## src/rtl/ps2_scan_decoder_pkg.sv

```systemverilog
// Shared encodings for the PS/2 set-2 scan decoder: FSM states, prefix bytes
// and the ASCII constants used by the lookup table.
package ps2_scan_decoder_pkg;

   typedef enum logic [1:0] {
      ST_IDLE    = 2'd0,
      ST_EXT     = 2'd1,
      ST_BRK     = 2'd2,
      ST_EXT_BRK = 2'd3
   } state_e;

   localparam logic [7:0] PREFIX_EXT = 8'hE0;
   localparam logic [7:0] PREFIX_BRK = 8'hF0;

   localparam logic [7:0] ASCII_NONE    = 8'h00;
   localparam logic [7:0] ASCII_CR      = 8'h0D;
   localparam logic [7:0] ASCII_SPACE   = 8'h20;
   localparam logic [7:0] ASCII_DIGIT_0 = 8'h30;
   localparam logic [7:0] ASCII_UPPER_A = 8'h41;

endpackage

```

## src/rtl/ps2_scan_decoder_if.sv

```systemverilog
// Byte input and decoded-event output bundle of the PS/2 scan decoder.
// master = byte source / event consumer, slave = decoder.
interface ps2_scan_decoder_if #(
   parameter int unsigned CNT_W = 8
);
   logic [7:0]       byte_data;
   logic             byte_valid;
   logic             evt_valid;
   logic [7:0]       evt_code;
   logic             evt_ext;
   logic             evt_break;
   logic [7:0]       evt_ascii;
   logic             key_down;
   logic [7:0]       held_code;
   logic             held_ext;
   logic [CNT_W-1:0] press_cnt;
   logic             err;

   modport master (
      output byte_data, byte_valid,
      input  evt_valid, evt_code, evt_ext, evt_break, evt_ascii,
             key_down, held_code, held_ext, press_cnt, err
   );

   modport slave (
      input  byte_data, byte_valid,
      output evt_valid, evt_code, evt_ext, evt_break, evt_ascii,
             key_down, held_code, held_ext, press_cnt, err
   );
endinterface

```

## src/rtl/scan2ascii.sv

```systemverilog
// Combinational set-2 scan code to ASCII lookup (upper-case letters, digits,
// space and enter); unmapped codes give 0x00.
module scan2ascii
   import ps2_scan_decoder_pkg::*;
(
   input  logic [7:0] code,
   output logic [7:0] ascii_c
);

   always_comb begin
      ascii_c = ASCII_NONE;
      case (code)
         8'h1C: ascii_c = ASCII_UPPER_A;
         8'h32: ascii_c = ASCII_UPPER_A + 8'd1;
         8'h21: ascii_c = ASCII_UPPER_A + 8'd2;
         8'h23: ascii_c = ASCII_UPPER_A + 8'd3;
         8'h24: ascii_c = ASCII_UPPER_A + 8'd4;
         8'h2B: ascii_c = ASCII_UPPER_A + 8'd5;
         8'h34: ascii_c = ASCII_UPPER_A + 8'd6;
         8'h33: ascii_c = ASCII_UPPER_A + 8'd7;
         8'h43: ascii_c = ASCII_UPPER_A + 8'd8;
         8'h3B: ascii_c = ASCII_UPPER_A + 8'd9;
         8'h42: ascii_c = ASCII_UPPER_A + 8'd10;
         8'h4B: ascii_c = ASCII_UPPER_A + 8'd11;
         8'h3A: ascii_c = ASCII_UPPER_A + 8'd12;
         8'h31: ascii_c = ASCII_UPPER_A + 8'd13;
         8'h44: ascii_c = ASCII_UPPER_A + 8'd14;
         8'h4D: ascii_c = ASCII_UPPER_A + 8'd15;
         8'h15: ascii_c = ASCII_UPPER_A + 8'd16;
         8'h2D: ascii_c = ASCII_UPPER_A + 8'd17;
         8'h1B: ascii_c = ASCII_UPPER_A + 8'd18;
         8'h2C: ascii_c = ASCII_UPPER_A + 8'd19;
         8'h3C: ascii_c = ASCII_UPPER_A + 8'd20;
         8'h2A: ascii_c = ASCII_UPPER_A + 8'd21;
         8'h1D: ascii_c = ASCII_UPPER_A + 8'd22;
         8'h22: ascii_c = ASCII_UPPER_A + 8'd23;
         8'h35: ascii_c = ASCII_UPPER_A + 8'd24;
         8'h1A: ascii_c = ASCII_UPPER_A + 8'd25;
         8'h45: ascii_c = ASCII_DIGIT_0;
         8'h16: ascii_c = ASCII_DIGIT_0 + 8'd1;
         8'h1E: ascii_c = ASCII_DIGIT_0 + 8'd2;
         8'h26: ascii_c = ASCII_DIGIT_0 + 8'd3;
         8'h25: ascii_c = ASCII_DIGIT_0 + 8'd4;
         8'h2E: ascii_c = ASCII_DIGIT_0 + 8'd5;
         8'h36: ascii_c = ASCII_DIGIT_0 + 8'd6;
         8'h3D: ascii_c = ASCII_DIGIT_0 + 8'd7;
         8'h3E: ascii_c = ASCII_DIGIT_0 + 8'd8;
         8'h46: ascii_c = ASCII_DIGIT_0 + 8'd9;
         8'h29: ascii_c = ASCII_SPACE;
         8'h5A: ascii_c = ASCII_CR;
         default: ascii_c = ASCII_NONE;
      endcase
   end

endmodule

```

## src/rtl/ps2_scan_decoder.sv

```systemverilog
// PS/2 set-2 byte stream to make/break key events, with E0/F0 prefix handling,
// prefix timeout, typematic-repeat filtering and a held-key tracker.
module ps2_scan_decoder
   import ps2_scan_decoder_pkg::*;
#(
   parameter int unsigned CNT_W         = 8,
   parameter int unsigned TIMEOUT_CYC   = 1000000,
   parameter int unsigned FILTER_REPEAT = 1
) (
   input logic               clk,
   input logic               rst,
   ps2_scan_decoder_if.slave bus
);

   localparam int unsigned     TO_W    = $clog2(TIMEOUT_CYC);
   localparam logic [TO_W-1:0] TO_LAST = TO_W'(TIMEOUT_CYC - 1);

   state_e           state_q, state_d;
   logic [TO_W-1:0]  to_cnt_q, to_cnt_d;
   logic             emit_c, emit_ext_c, emit_brk_c, abort_c;
   logic             held_match_c, fire_c;
   logic [7:0]       lut_ascii_c;

   logic             evt_valid_q, evt_ext_q, evt_break_q, err_q;
   logic [7:0]       evt_code_q, evt_ascii_q;
   logic             key_down_q, held_ext_q;
   logic [7:0]       held_code_q;
   logic [CNT_W-1:0] press_cnt_q;

   scan2ascii u_scan2ascii (
      .code    (bus.byte_data),
      .ascii_c (lut_ascii_c)
   );

   always_ff @(posedge clk or negedge rst) begin
      if (!rst) begin
         state_q  <= ST_IDLE;
         to_cnt_q <= '0;
      end else begin
         state_q  <= state_d;
         to_cnt_q <= to_cnt_d;
      end
   end

   // Prefix sequencing; a byte in the cycle the timeout would fire wins.
   always_comb begin
      state_d    = state_q;
      to_cnt_d   = to_cnt_q;
      emit_c     = 1'b0;
      emit_ext_c = 1'b0;
      emit_brk_c = 1'b0;
      abort_c    = 1'b0;
      if (bus.byte_valid) begin
         to_cnt_d = '0;
         unique case (state_q)
            ST_IDLE: begin
               if (bus.byte_data == PREFIX_EXT)      state_d = ST_EXT;
               else if (bus.byte_data == PREFIX_BRK) state_d = ST_BRK;
               else                                  emit_c  = 1'b1;
            end
            ST_EXT: begin
               if (bus.byte_data == PREFIX_BRK) begin
                  state_d = ST_EXT_BRK;
               end else if (bus.byte_data != PREFIX_EXT) begin
                  emit_c     = 1'b1;
                  emit_ext_c = 1'b1;
                  state_d    = ST_IDLE;
               end
            end
            ST_BRK, ST_EXT_BRK: begin
               state_d = ST_IDLE;
               if (bus.byte_data == PREFIX_EXT || bus.byte_data == PREFIX_BRK) begin
                  abort_c = 1'b1;
               end else begin
                  emit_c     = 1'b1;
                  emit_brk_c = 1'b1;
                  emit_ext_c = (state_q == ST_EXT_BRK);
               end
            end
            default: state_d = ST_IDLE;
         endcase
      end else if (state_q != ST_IDLE) begin
         if (to_cnt_q == TO_LAST) begin
            abort_c  = 1'b1;
            state_d  = ST_IDLE;
            to_cnt_d = '0;
         end else begin
            to_cnt_d = to_cnt_q + TO_W'(1);
         end
      end
      held_match_c = key_down_q && (held_code_q == bus.byte_data) && (held_ext_q == emit_ext_c);
      fire_c       = emit_c && !(!emit_brk_c && (FILTER_REPEAT != 0) && held_match_c);
   end

   // Event, held-key and press-count registers.
   always_ff @(posedge clk or negedge rst) begin
      if (!rst) begin
         evt_valid_q <= 1'b0;
         evt_code_q  <= 8'h00;
         evt_ext_q   <= 1'b0;
         evt_break_q <= 1'b0;
         evt_ascii_q <= 8'h00;
         err_q       <= 1'b0;
         key_down_q  <= 1'b0;
         held_code_q <= 8'h00;
         held_ext_q  <= 1'b0;
         press_cnt_q <= '0;
      end else begin
         evt_valid_q <= fire_c;
         err_q       <= abort_c;
         if (fire_c) begin
            evt_code_q  <= bus.byte_data;
            evt_ext_q   <= emit_ext_c;
            evt_break_q <= emit_brk_c;
            evt_ascii_q <= emit_ext_c ? ASCII_NONE : lut_ascii_c;
         end
         if (fire_c && !emit_brk_c) begin
            key_down_q  <= 1'b1;
            held_code_q <= bus.byte_data;
            held_ext_q  <= emit_ext_c;
            press_cnt_q <= press_cnt_q + CNT_W'(1);
         end else if (fire_c && held_match_c) begin
            key_down_q  <= 1'b0;
         end
      end
   end

   assign bus.evt_valid = evt_valid_q;
   assign bus.evt_code  = evt_code_q;
   assign bus.evt_ext   = evt_ext_q;
   assign bus.evt_break = evt_break_q;
   assign bus.evt_ascii = evt_ascii_q;
   assign bus.err       = err_q;
   assign bus.key_down  = key_down_q;
   assign bus.held_code = held_code_q;
   assign bus.held_ext  = held_ext_q;
   assign bus.press_cnt = press_cnt_q;

endmodule

```

## src/flat_wrapper.sv

```systemverilog
// flat-port wrapper written by rule: the top's interface ports become plain ports
module ps2_scan_decoder_flat import ps2_scan_decoder_pkg::*;
#(
   parameter int unsigned CNT_W         = 8,
   parameter int unsigned TIMEOUT_CYC   = 1000000,
   parameter int unsigned FILTER_REPEAT = 1
)
  (clk, rst, bus_byte_data, bus_byte_valid, bus_evt_valid, bus_evt_code, bus_evt_ext, bus_evt_break, bus_evt_ascii, bus_key_down, bus_held_code, bus_held_ext, bus_press_cnt, bus_err);
  ps2_scan_decoder_if #(.CNT_W(CNT_W)) bus_i ();
  input logic clk;
  input logic rst;
  input wire logic [$bits(bus_i.byte_data)-1:0] bus_byte_data;
  input wire logic [$bits(bus_i.byte_valid)-1:0] bus_byte_valid;
  output wire logic [$bits(bus_i.evt_valid)-1:0] bus_evt_valid;
  output wire logic [$bits(bus_i.evt_code)-1:0] bus_evt_code;
  output wire logic [$bits(bus_i.evt_ext)-1:0] bus_evt_ext;
  output wire logic [$bits(bus_i.evt_break)-1:0] bus_evt_break;
  output wire logic [$bits(bus_i.evt_ascii)-1:0] bus_evt_ascii;
  output wire logic [$bits(bus_i.key_down)-1:0] bus_key_down;
  output wire logic [$bits(bus_i.held_code)-1:0] bus_held_code;
  output wire logic [$bits(bus_i.held_ext)-1:0] bus_held_ext;
  output wire logic [$bits(bus_i.press_cnt)-1:0] bus_press_cnt;
  output wire logic [$bits(bus_i.err)-1:0] bus_err;
  assign bus_i.byte_data = bus_byte_data;
  assign bus_i.byte_valid = bus_byte_valid;
  assign bus_evt_valid = bus_i.evt_valid;
  assign bus_evt_code = bus_i.evt_code;
  assign bus_evt_ext = bus_i.evt_ext;
  assign bus_evt_break = bus_i.evt_break;
  assign bus_evt_ascii = bus_i.evt_ascii;
  assign bus_key_down = bus_i.key_down;
  assign bus_held_code = bus_i.held_code;
  assign bus_held_ext = bus_i.held_ext;
  assign bus_press_cnt = bus_i.press_cnt;
  assign bus_err = bus_i.err;
  ps2_scan_decoder #(.CNT_W(CNT_W), .TIMEOUT_CYC(TIMEOUT_CYC), .FILTER_REPEAT(FILTER_REPEAT)) u_core (.clk(clk), .rst(rst), .bus(bus_i));
endmodule
```

## config.mk

```make
export PLATFORM = ihp-sg13g2
export DESIGN_NAME = ps2_scan_decoder_flat
export DESIGN_NICKNAME = d
export VERILOG_FILES = /design/src/rtl/ps2_scan_decoder_pkg.sv /design/src/rtl/ps2_scan_decoder_if.sv /design/src/rtl/scan2ascii.sv /design/src/rtl/ps2_scan_decoder.sv /design/src/flat_wrapper.sv
export SDC_FILE = /design/constraint.sdc
export NUM_CORES = 1
export LEC_CHECK = 0
export BUFFER_PORTS_ARGS = -buffer_cell sg13g2_buf_1
export CAP_MARGIN = 20
export CORE_AREA = 18 18 124 179
export DETAILED_ROUTE_END_ITERATION = 6
export DIE_AREA = 0 0 142 197
export GPL_ROUTABILITY_DRIVEN = 0
export PLACE_DENSITY = 0.73
export SYNTH_ARGS = -nofsm -noshare
export SYNTH_HDL_FRONTEND = slang
export SYNTH_HIERARCHICAL = 1
export SYNTH_SLANG_ARGS = --single-unit
export TNS_END_PERCENT = 30
```

## constraint.sdc

```tcl
create_clock -name clk -period 1.1 [get_ports clk]
set_input_delay 0.11 -clock clk [delete_from_list [all_inputs] [get_ports clk]]
set_output_delay 0.11 -clock clk [all_outputs]
set_load 0.01 [all_outputs]
```

==> impl_metrics.env, run 1 <==
export IMPL_ff2ff_setup_slack_ps=-110
export IMPL_gr_total_overflow=0
export IMPL_cp_max_fo=5
export IMPL_metal2_length_um=8680
export IMPL_synth_compound_area_frac=0.109
export IMPL_synth_area_mux_share=0.0662
export IMPL_p_sw_frac=0.197
export IMPL_grt_max_degree=17
export IMPL_reg2regPathDepth=7
export IMPL_detail_route_vias_per_cell=6.13
export IMPL_first_global_vias=3629
export IMPL_p_leak_nw=551
export IMPL_hold_violations=0
export IMPL_crit_type="flip-flop to flip-flop"
export IMPL_cts_tree="done"
export IMPL_worst_pin_slew_ps=285
export IMPL_rows=42
export IMPL_p_int_mw=5.96
export IMPL_insertion_delay_ps=300
export IMPL_max_vdd_ir_drop_uv=14700
export IMPL_crit_start="u_core/bus.held_code[2]"
export IMPL_cpMaxStageDelayCell="or3_2"
export IMPL_drv_fanout=1
export IMPL_nets=601
export IMPL_syn_instance_count=402
export IMPL_n_tap_cell=0
export IMPL_drc=0
export IMPL_drive_gt1_frac=0.187
export IMPL_final_max_slew_viol_count=0
export IMPL_avgSynthCellArea_sq_um=16.3
export IMPL_ant_nets=0
export IMPL_min_to="u_core/to_cnt_q[12]"
export IMPL_n_antenna_cell=0
export IMPL_clock_sinks=60
export IMPL_synth_seq_cells=60
export IMPL_portBuffers=48
export IMPL_top_layer_used="Metal4"
export IMPL_maxSlewHeadroom=0.886
export IMPL_grt_total_usage=0.0774
export IMPL_arrival_ps=1380
export IMPL_layout_common_cells="buf_1 (151), dfrbpq_1 (48), o21ai_1 (35)"
export IMPL_fmax_ghz=0.828
export IMPL_failed_checks="fanout limit, setup timing"
export IMPL_r2r_end="u_core/bus.key_down"
export IMPL_p_sw_mw=1.46
export IMPL_synthFlopType="dfrbpq_1"
export IMPL_die_area_sq_um=28000
export IMPL_setup_viol=42
export IMPL_hold_buffers=0
export IMPL_hold_class="primary input to flip-flop"
export IMPL_min_from="bus_byte_valid"
export IMPL_synth_comb_area_leader="simple AND/OR/NAND/NOR gates"
export IMPL_synth_nets=413
export IMPL_fin_skew_ps=5.58
export IMPL_vias=3696
export IMPL_syn_area_sq_um=6550
export IMPL_p_comb_frac=0.118
export IMPL_layout_commonest_cell="buf_1"
export IMPL_ys_warn_count=5
export IMPL_die_w_um=142
export IMPL_placedCellCount=563
export IMPL_route_metal4_wl_um=980
export IMPL_start_kind="flip-flop"
export IMPL_clk_pin_slew_worst_paths_ps=30
export IMPL_layout_cells_non_filler=603
export IMPL_r2r_start="u_core/bus.held_code[2]"
export IMPL_dr_pass1_iters=4
export IMPL_path_depth=7
export IMPL_ys_seq_area_frac=0.449
export IMPL_crit_top_cell="buf_1"
export IMPL_initial_core_util=0.391
export IMPL_endpoint_kind="flip-flop"
export IMPL_synth_xor_area_frac=0.0798
export IMPL_die_h_um=197
export IMPL_area_delta_synth_final_pct=36.8
export IMPL_core_sq_um=16800
export IMPL_dr_first_iter_drc_count=267
export IMPL_fin_crit_ps=1210
export IMPL_nFillCells=937
export IMPL_whs_path_depth=3
export IMPL_max_cap_viol_count=0
export IMPL_clk_path_buf_depth=2
export IMPL_clkPwrFrac=0.426
export IMPL_ctsHtreeMaxLevel=4
export IMPL_drt_total_wl_um=15100
export IMPL_grt_antenna_before_repair=0
export IMPL_worst_path_buf_inv=2
export IMPL_ios=49
export IMPL_cp_data_required_time_ps=1270
export IMPL_synth_simple_area_share=0.239
export IMPL_finalWorstSetupSlack_ps=-108
export IMPL_worst_path_largest_cell_delay_ps=210
export IMPL_crit_family="simple AND/OR/NAND/NOR gates"
export IMPL_dpl_hpwl_um=11700
export IMPL_wire_per_inst_um=25.0
export IMPL_ctsRootBufferMaster="buf_8"
export IMPL_status="finished with violations"
export IMPL_wl_metal3_um=5430
export IMPL_crit_chain="xnor2_1 -> nand4_1 -> buf_1 -> or3_2 -> buf_1 -> o21ai_1 -> nand2_1"
export IMPL_ys_types=36
export IMPL_cellPowerDensity_nw_per_um2=828
export IMPL_finalSetupTns_ps=-2480
export IMPL_cts_buffers=17
export IMPL_pwr_share_seq=0.456
export IMPL_fin_crit_sh=1.10
export IMPL_rsz0062_at_grt="true"
export IMPL_grt_pass1_wl_um=24100
## cells in the mapped netlist (all sizes together), types with 5 or more instances
cell    count  area, sq um
dfrbpq     60         2940
o21ai      35          318
nor2       34          250
nand2      25          181
mux2       23          434
nor2b      23          223
buf        21          269
a21oi      20          192
xnor2      20          290
inv        18         98.0
nand3      17          154
xor2       16          232
nand4      13          142
nor3       13          132
and2       12          109
nand2b     10         96.2
a22oi       9         97.6
nor4        9         98.0
nand3b      5         63.5
or2         5         45.4
## how the worst max path moves through the flow
stage	slack (ps)	end
after floorplan	-130	u_core/bus.evt_ext
after global placement	-150	u_core/bus.evt_ascii[6]
after detailed placement	-170	u_core/bus.evt_ascii[2]
after CTS	-80	u_core/bus.key_down
after global routing	-180	u_core/bus.key_down
final	-110	u_core/bus.key_down
## sequential cells by signal (all words and copies together) (netlist names)
name / cells
u_core/bus.evt_code: 8
u_core/bus.held_code: 8
u_core/bus.evt_ext: 1
u_core/bus.key_down: 1
u_core/to_cnt_q: 20
u_core/bus.err: 1
u_core/bus.press_cnt: 8
u_core/bus.evt_break: 1
u_core/bus.held_ext: 1
u_core/bus.evt_valid: 1
u_core/state_q: 2
u_core/bus.evt_ascii: 8
## tightest hold or removal path: cells and delay by family
family        cells  cell delay (ps)
simple gates      1               50
buf+inv           2              190
## per-stage QoR
step / setup slack [ps] / total power, mW / util / instance area, sq um / hold slack (ps)
CTS: -76.1 / 7.45 / 0.527 / 8840 / 91.4
global route: -178 / 7.66 / 0.535 / 8960 / 111
floorplan: -134 / 3.84 / - / 6560 / 207
detailed placement: -168 / 4.25 / 0.469 / 7860 / 272
finish: -108 / 7.42 / 0.535 / 8960 / 102
global placement: -151 / 4.21 / 0.469 / 7860 / 267
## repair_timing
item	4_1_cts	5_1_grt
setup buffers	5	3
pin swaps	6	16
endpoints found under the setup margin	44	51
resized for setup	15	19
## kinds of logic (layout without fill, tap and decap cells)
kind of cell,Yosys count,in the layout
muxes,23,23
xor gates and xnor gates,36,36
other,1,1
DFF,60,60
buffers and inverters,39,240
AOI/OAI and AO/OA,72,72
and+or+nand+nor,171,171
## power by group through the flow
stage,logic (mW),registers [mW],clock network [mW]
after floorplan,0.405,3.43,0
after detailed placement,0.849,3.40,0
after CTS,0.861,3.38,3.20
final,0.875,3.38,3.16
after global placement,0.815,3.39,0
after global routing,0.951,3.40,3.31
## routing by layer
metal   vias up  GRT usage
Metal5        -          0
Metal4        0    0.00357
Metal3      161      0.101
Metal2     1707      0.218
Metal1     1828          -
## cell type report
| cell class | instances | area [sq um] | area share |
|---|---|---|---|
| clock buffer | 28 | 829 | 0.0925 |
| clock inverter | 4 | 21.8 | 0.00243 |
| inverter | 18 | 98.0 | 0.0109 |
| multi-input combinational | 302 | 3340 | 0.373 |
| sequential | 60 | 2960 | 0.330 |
| tie | 1 | 7.26 | 0.000810 |
| timing repair buffer | 190 | 1710 | 0.190 |
No activity file was read; power rests on OpenSTA's default activity.
==> run 2: changes to the inputs <==
--- a/config.mk
+++ b/config.mk
@@ -5,11 +5,12 @@
 export SDC_FILE = /design/constraint.sdc
 export NUM_CORES = 1
 export LEC_CHECK = 0
+export ABC_AREA = 1
 export BUFFER_PORTS_ARGS = -buffer_cell sg13g2_buf_1
 export CAP_MARGIN = 20
-export CORE_AREA = 18 18 124 179
+export CORE_AREA = 18 18 123 178
 export DETAILED_ROUTE_END_ITERATION = 6
-export DIE_AREA = 0 0 142 197
+export DIE_AREA = 0 0 141 196
 export GPL_ROUTABILITY_DRIVEN = 0
 export PLACE_DENSITY = 0.73
 export SYNTH_ARGS = -nofsm -noshare
==> run 2 against run 1 <==
The run still ends with fanout limit, setup timing unresolved; core utilization increased by 1.7 points; via count increased by 11%; wire length increased by 2.5%; final cell count increased by 16%; sequential share of layout area decreased by 0.84 points; power increased by 14%; hold slack got worse by 7.4 ps; global-route usage increased by 0.12 points; highest routed layer unchanged.
==> impl_metrics.env, run 2 <==
export IMPL_status="finished with violations"
export IMPL_failed_checks="fanout limit, setup timing"
export IMPL_rsz0062_at_grt="true"
export IMPL_grt_pass1_wl_um=24700
export IMPL_grt_max_degree=17
export IMPL_portBuffers=48
export IMPL_worst_path_largest_cell_delay_ps=190
export IMPL_clock_sinks=60
export IMPL_crit_top_cell="nand2_2"
export IMPL_crit_chain="inv_2 -> a221oi_1 -> nand3_1 -> nor3_2 -> nand2_2 -> nand2_2 -> nand2_2 -> buf_4 -> nand2_1 -> nand2_1"
export IMPL_layout_commonest_cell="buf_1"
export IMPL_nets=695
export IMPL_synth_seq_cells=60
export IMPL_clk_path_buf_depth=2
export IMPL_ant_nets=0
export IMPL_die_h_um=196
export IMPL_regMostFlops="u_core/to_cnt_q"
export IMPL_synthFlopType="dfrbpq_1"
export IMPL_top_layer_used="Metal4"
export IMPL_fin_crit_ps=1210
export IMPL_vias=4092
export IMPL_final_core_util=0.552
export IMPL_ys_seq_area_frac=0.454
export IMPL_die_area_sq_um=27600
export IMPL_dr_pass1_iters=5
export IMPL_cpMaxStageDelayCell="dfrbpq_2"
export IMPL_detail_route_vias_per_cell=5.87
export IMPL_worst_pin_slew_ps=227
export IMPL_gr_total_overflow=0
export IMPL_wl_metal3_um=5360
export IMPL_ctsRootBufferMaster="buf_8"
export IMPL_largest_register_ffs=20
export IMPL_yosysMostFrequentCell="nand2_1"
export IMPL_crit_family="simple AND/OR/NAND/NOR gates"
export IMPL_worst_path_buf_inv=2
export IMPL_design_area_sq_um=9170
export IMPL_r2r_start="u_core/bus.held_code[1]"
export IMPL_wire_per_inst_um=22.2
export IMPL_layout_cells_non_filler=697
export IMPL_ios=49
export IMPL_core_sq_um=16600
export IMPL_drv_fanout=1
export IMPL_placedCellCount=653
export IMPL_metal2_length_um=8890
export IMPL_min_from="bus_byte_data[3]"
export IMPL_dr_first_iter_drc_count=321
export IMPL_route_metal4_wl_um=1220
export IMPL_first_global_vias=3890
export IMPL_n_antenna_cell=0
export IMPL_drive_gt1_frac=0.195
export IMPL_setup_viol=50
export IMPL_die_w_um=141
export IMPL_clk_pin_slew_worst_paths_ps=30
export IMPL_fmax_ghz=0.825
export IMPL_final_max_slew_viol_count=0
export IMPL_max_cap_viol_count=0
export IMPL_insertion_delay_ps=290
export IMPL_crit_type="flip-flop to flip-flop"
export IMPL_hold_buffers=0
export IMPL_drc=0
export IMPL_fin_skew_ps=3.64
export IMPL_cp_max_fo=8
export IMPL_area_delta_synth_final_pct=41.6
export IMPL_syn_area_sq_um=6470
export IMPL_yosys_top_cells_area="dfrbpq_1 (45%), nand2_1 (10%), nand3_1 (6.4%)"
export IMPL_crit_start="u_core/bus.held_code[1]"
export IMPL_dpl_hpwl_um=11900
export IMPL_grt_antenna_before_repair=0
export IMPL_rows=42
export IMPL_finalSetupTns_ps=-3770
export IMPL_postPlaceCellArea_sq_um=7940
export IMPL_cellPowerDensity_nw_per_um2=925
export IMPL_ys_types=30
export IMPL_arrival_ps=1390
export IMPL_ctsHtreeMaxLevel=4
export IMPL_avgSynthCellArea_sq_um=13.7
export IMPL_p_leak_nw=527
export IMPL_yosysTopAreaCell="dfrbpq_1"
export IMPL_initial_core_util=0.390
export IMPL_hold_class="primary input to flip-flop"
export IMPL_ys_warn_count=5
export IMPL_grt_total_usage=0.0786
export IMPL_layout_common_cells="buf_1 (183), nand2_1 (60), dfrbpq_1 (53)"
export IMPL_hold_ws_ps=94.4
export IMPL_cp_data_required_time_ps=1280
export IMPL_hold_violations=0
export IMPL_synth_nets=484
export IMPL_finalWorstSetupSlack_ps=-112
export IMPL_yosys_top_cells_count="nand2_1 (91), dfrbpq_1 (60), inv_1 (50)"
export IMPL_n_tap_cell=0
export IMPL_yosysTopAreaCellShare=0.454
export IMPL_max_vdd_ir_drop_uv=8380
export IMPL_maxSlewHeadroom=0.910
export IMPL_drt_total_wl_um=15500
export IMPL_fin_crit_sh=1.10
export IMPL_start_kind="flip-flop"
export IMPL_cts_tree="done"
export IMPL_syn_instance_count=473
export IMPL_cts_buffers=17
export IMPL_endpoint_kind="flip-flop"
-- run 2: cell types whose count changed after synthesis, sizes merged, moves of 13 or more --
cell,delta
inv,+40
mux2,-23
nand2,+75
nand3,+29
nor2,+13
nor3,+16
xor2,-13
-- run 2: worst reg2reg max path: stages (launching register included) --
cell	delay, ps
dfrbpq_2	190
inv_2	30
a221oi_1	170
nand3_1	140
nor3_2	100
nand2_2	80
nand2_2	80
nand2_2	100
buf_4	130
nand2_1	50
nand2_1	40
-- run 2: path summary, 6_finish.rpt --
path                                           end  slack, ps  cells past startpoint
setup / recovery           u_core/bus.evt_ascii[5]       -110                     10
setup reg to reg           u_core/bus.evt_ascii[5]       -110                     10
max in group asynchronous     u_core/bus.evt_break        630                      3
hold / removal              u_core/bus.evt_code[3]         90                      4
hold reg to reg             u_core/bus.evt_code[1]        300                      2
min in group asynchronous      u_core/to_cnt_q[12]        130                      1
-- run 2: stage by stage --
stage,power [mW],setup WS [ps]
after floorplan,4.36,-73.2
after global placement,5.03,-230
after detailed placement,5.09,-238
after CTS,8.43,-124
after global routing,8.80,-242
final,8.48,-112
-- run 2: kinds of logic (layout without fill, tap and decap cells) --
logic type | Yosys count | after routing | synth area share
compound gates | 66 | 66 | 0.0942
xor+xnor | 12 | 12 | 0.0269
buf+inv | 72 | 296 | 0.0799
flops | 60 | 60 | 0.454
other cells | 1 | 1 | 0.00112
simple gates | 262 | 262 | 0.344
-- run 2: timing repair --
action	in CTS	in global routing
setup buffers	11	6
resized for setup	28	28
pin swaps	8	11
setup endpoints to repair	49	56
-- run 2: final cells by class --
type / instances / area [sq um]
Tie cell: 1 / 7.26
Clock inverter: 4 / 21.8
Inverter: 58 / 361
Sequential cell: 60 / 2950
Multi-Input combinational cell: 340 / 3210
Timing Repair Buffer: 206 / 1780
Clock buffer: 28 / 829
Fill cell: 927 / 7440
-- run 2: layer usage --
metal / GRT usage / vias to the layer above
Metal5: 0 / -
Metal1: - / 2036
Metal3: 0.0993 / 209
Metal4: 0.00808 / 0
Metal2: 0.221 / 1847
-- run 2: power breakdown --
| group | total [mW] | internal [mW] | switching (mW) |
|---|---|---|---|
| clock network | 3.19 | 2.30 | 0.892 |
| logic | 1.65 | 0.729 | 0.921 |
| registers | 3.64 | 3.47 | 0.173 |
==> run 3: changes to the inputs <==
--- a/config.mk
+++ b/config.mk
@@ -8,9 +8,9 @@
 export ABC_AREA = 1
 export BUFFER_PORTS_ARGS = -buffer_cell sg13g2_buf_1
 export CAP_MARGIN = 20
-export CORE_AREA = 18 18 123 178
+export CORE_AREA = 24 24 129 184
 export DETAILED_ROUTE_END_ITERATION = 6
-export DIE_AREA = 0 0 141 196
+export DIE_AREA = 0 0 153 208
 export GPL_ROUTABILITY_DRIVEN = 0
 export PLACE_DENSITY = 0.73
 export SYNTH_ARGS = -nofsm -noshare
==> run 3 against run 2 <==
The run still ends with fanout limit, setup timing unresolved; non-clock buffer count shrank 1; clock skew is 4.8 ps higher; register-to-register slack lost 50 ps; largest power group unchanged; highest routed layer unchanged.
==> impl_metrics.env, run 3 (same netlist as run 2, synthesis figures left out) <==
export IMPL_hold_class="primary input to flip-flop"
export IMPL_fin_crit_ps=1270
export IMPL_dpl_hpwl_um=12200
export IMPL_rows=41
export IMPL_p_leak_nw=496
export IMPL_min_to="u_core/bus.evt_code[1]"
export IMPL_whs_path_depth=3
export IMPL_fin_crit_sh=1.15
export IMPL_drive_gt1_frac=0.203
export IMPL_arrival_ps=1430
export IMPL_grt_max_degree=17
export IMPL_ios=49
export IMPL_regMostFlops="u_core/to_cnt_q"
export IMPL_cts_tree="done"
export IMPL_worst_pin_slew_ps=250
export IMPL_die_h_um=208
export IMPL_crit_chain="nand2_2 -> nor2_2 -> nand3_1 -> nor3_2 -> nand2_2 -> nor2_2 -> nand3b_1 -> nand2_1 -> nand3_1 -> o21ai_1"
export IMPL_r2r_end="u_core/to_cnt_q[18]"
export IMPL_clock_sinks=60
export IMPL_hold_violations=0
export IMPL_cts_buffers=17
export IMPL_grt_pass1_wl_um=24200
export IMPL_first_global_vias=3810
export IMPL_regArea_sq_um=2950
export IMPL_core_sq_um=16200
export IMPL_finalWorstSetupSlack_ps=-166
export IMPL_min_from="bus_byte_data[1]"
export IMPL_setup_viol=44
export IMPL_maxSlewHeadroom=0.900
export IMPL_layout_common_cells="buf_1 (180), nand2_1 (60), dfrbpq_1 (55)"
export IMPL_portBuffers=48
export IMPL_nFillCells=920
export IMPL_die_w_um=153
export IMPL_max_cap_viol_count=0
export IMPL_dr_first_iter_drc_count=312
export IMPL_initial_core_util=0.399
export IMPL_largest_register_ffs=20
export IMPL_fin_skew_ps=8.44
export IMPL_worst_path_buf_inv=0
export IMPL_wire_per_inst_um=22.2
export IMPL_crit_family="simple AND/OR/NAND/NOR gates"
export IMPL_area_delta_synth_final_pct=42.3
export IMPL_max_vdd_ir_drop_uv=9220
export IMPL_detail_route_vias_per_cell=5.74
export IMPL_gr_total_overflow=0
export IMPL_postPlaceCellArea_sq_um=7990
export IMPL_die_area_sq_um=31800
export IMPL_n_antenna_cell=0
export IMPL_crit_type="flip-flop to flip-flop"
export IMPL_ff2ff_setup_slack_ps=-170
export IMPL_fmax_ghz=0.790
export IMPL_hold_buffers=0
export IMPL_ant_nets=0
export IMPL_vias=3998
export IMPL_clk_pin_slew_worst_paths_ps=30
export IMPL_status="finished with violations"
export IMPL_rsz0062_at_grt="true"
export IMPL_design_area_sq_um=9220
export IMPL_n_tap_cell=0
export IMPL_ctsHtreeMaxLevel=4
export IMPL_total_power_mw=8.42
export IMPL_clk_path_buf_depth=2
export IMPL_cp_max_fo=3
export IMPL_grt_antenna_before_repair=0
export IMPL_endpoint_kind="flip-flop"
export IMPL_cp_data_required_time_ps=1260
export IMPL_cellPowerDensity_nw_per_um2=913
export IMPL_path_depth=10
export IMPL_grt_total_usage=0.0676
export IMPL_dr_pass1_iters=4
export IMPL_drv_fanout=1
export IMPL_start_kind="flip-flop"
export IMPL_layout_commonest_cell="buf_1"
export IMPL_ctsRootBufferMaster="buf_8"
export IMPL_dpl_worst_slack_ps=-307
export IMPL_cpMaxStageDelayCell="dfrbpq_2"
export IMPL_drt_total_wl_um=15500
export IMPL_insertion_delay_ps=300
export IMPL_drc=0
export IMPL_worst_path_largest_cell_delay_ps=190
export IMPL_nets=694
export IMPL_r2r_start="u_core/to_cnt_q[1]"
export IMPL_multi_input_area_sq_um=3250
export IMPL_reg2regPathDepth=10
export IMPL_failed_checks="fanout limit, setup timing"
export IMPL_final_max_slew_viol_count=0
[run 3: cell types whose count changed in the layout (fill, tap and decap cells not counted), moves of 2 or more]
cell / delta
buf_1: -3
nor3_2: +3
buf_8: +3
inv_2: -2
dfrbpq_1: +2
dfrbpq_2: -2
nor3_1: -3
[run 3: repair_timing]
item	4_1_cts	5_1_grt
cloned	0	0
pin swaps	12	16
endpoints found under the hold margin	0	0
gates resized for setup	23	36
setup buffers	8	9
setup endpoints to repair	45	54
[run 3: tightest hold or removal path: cells and delay by family]
kind / cells / cell delay (ps)
AND/OR/NAND/NOR: 2 / 90
buffers and inverters: 1 / 110
[run 3: final cells by class]
type,instances,area share
Multi-Input combinational cell,340,0.353
Sequential cell,60,0.320
Timing Repair Buffer,205,0.195
Clock buffer,28,0.0900
Inverter,58,0.0394
Clock inverter,4,0.00236
Tie cell,1,0.000788
[run 3: report_power, final]
part           total, mW  internal [mW]  switching [mW]
sequential          3.64           3.47           0.171
clock               3.15           2.29           0.851
combinational       1.63          0.733           0.900
[run 3: per-layer routing]
metal | up-vias | wire (um) | global-route usage
Metal5 | - | 0 | 0
Metal4 | 0 | 1180 | 0.00421
Metal3 | 184 | 5440 | 0.0864
Metal2 | 1786 | 8830 | 0.195
Metal1 | 2028 | - | -
[run 3: worst max-delay path by stage]
stage / slack [ps] / to / startpoint
after CTS: -140 / u_core/to_cnt_q[19] / u_core/to_cnt_q[1]
after global routing: -270 / u_core/to_cnt_q[18] / u_core/to_cnt_q[1]
after detailed placement: -310 / u_core/bus.press_cnt[3] / bus_byte_data[3]
after floorplan: -70 / u_core/to_cnt_q[18] / u_core/to_cnt_q[0]
final: -170 / u_core/to_cnt_q[18] / u_core/to_cnt_q[1]
after global placement: -250 / u_core/bus.press_cnt[7] / bus_byte_data[3]
[run 3: per-stage QoR]
stage	setup TNS [ps]	hold WS [ps]	util	std cells
5_1_grt	-6480	38.7	0.568	696
2_1_floorplan	-1140	201	-	473
4_1_cts	-2900	35.5	0.556	691
6_report	-2010	50.9	0.568	696
3_5_place_dp	-10200	288	0.493	653
3_3_place_gp	-8470	286	0.493	653
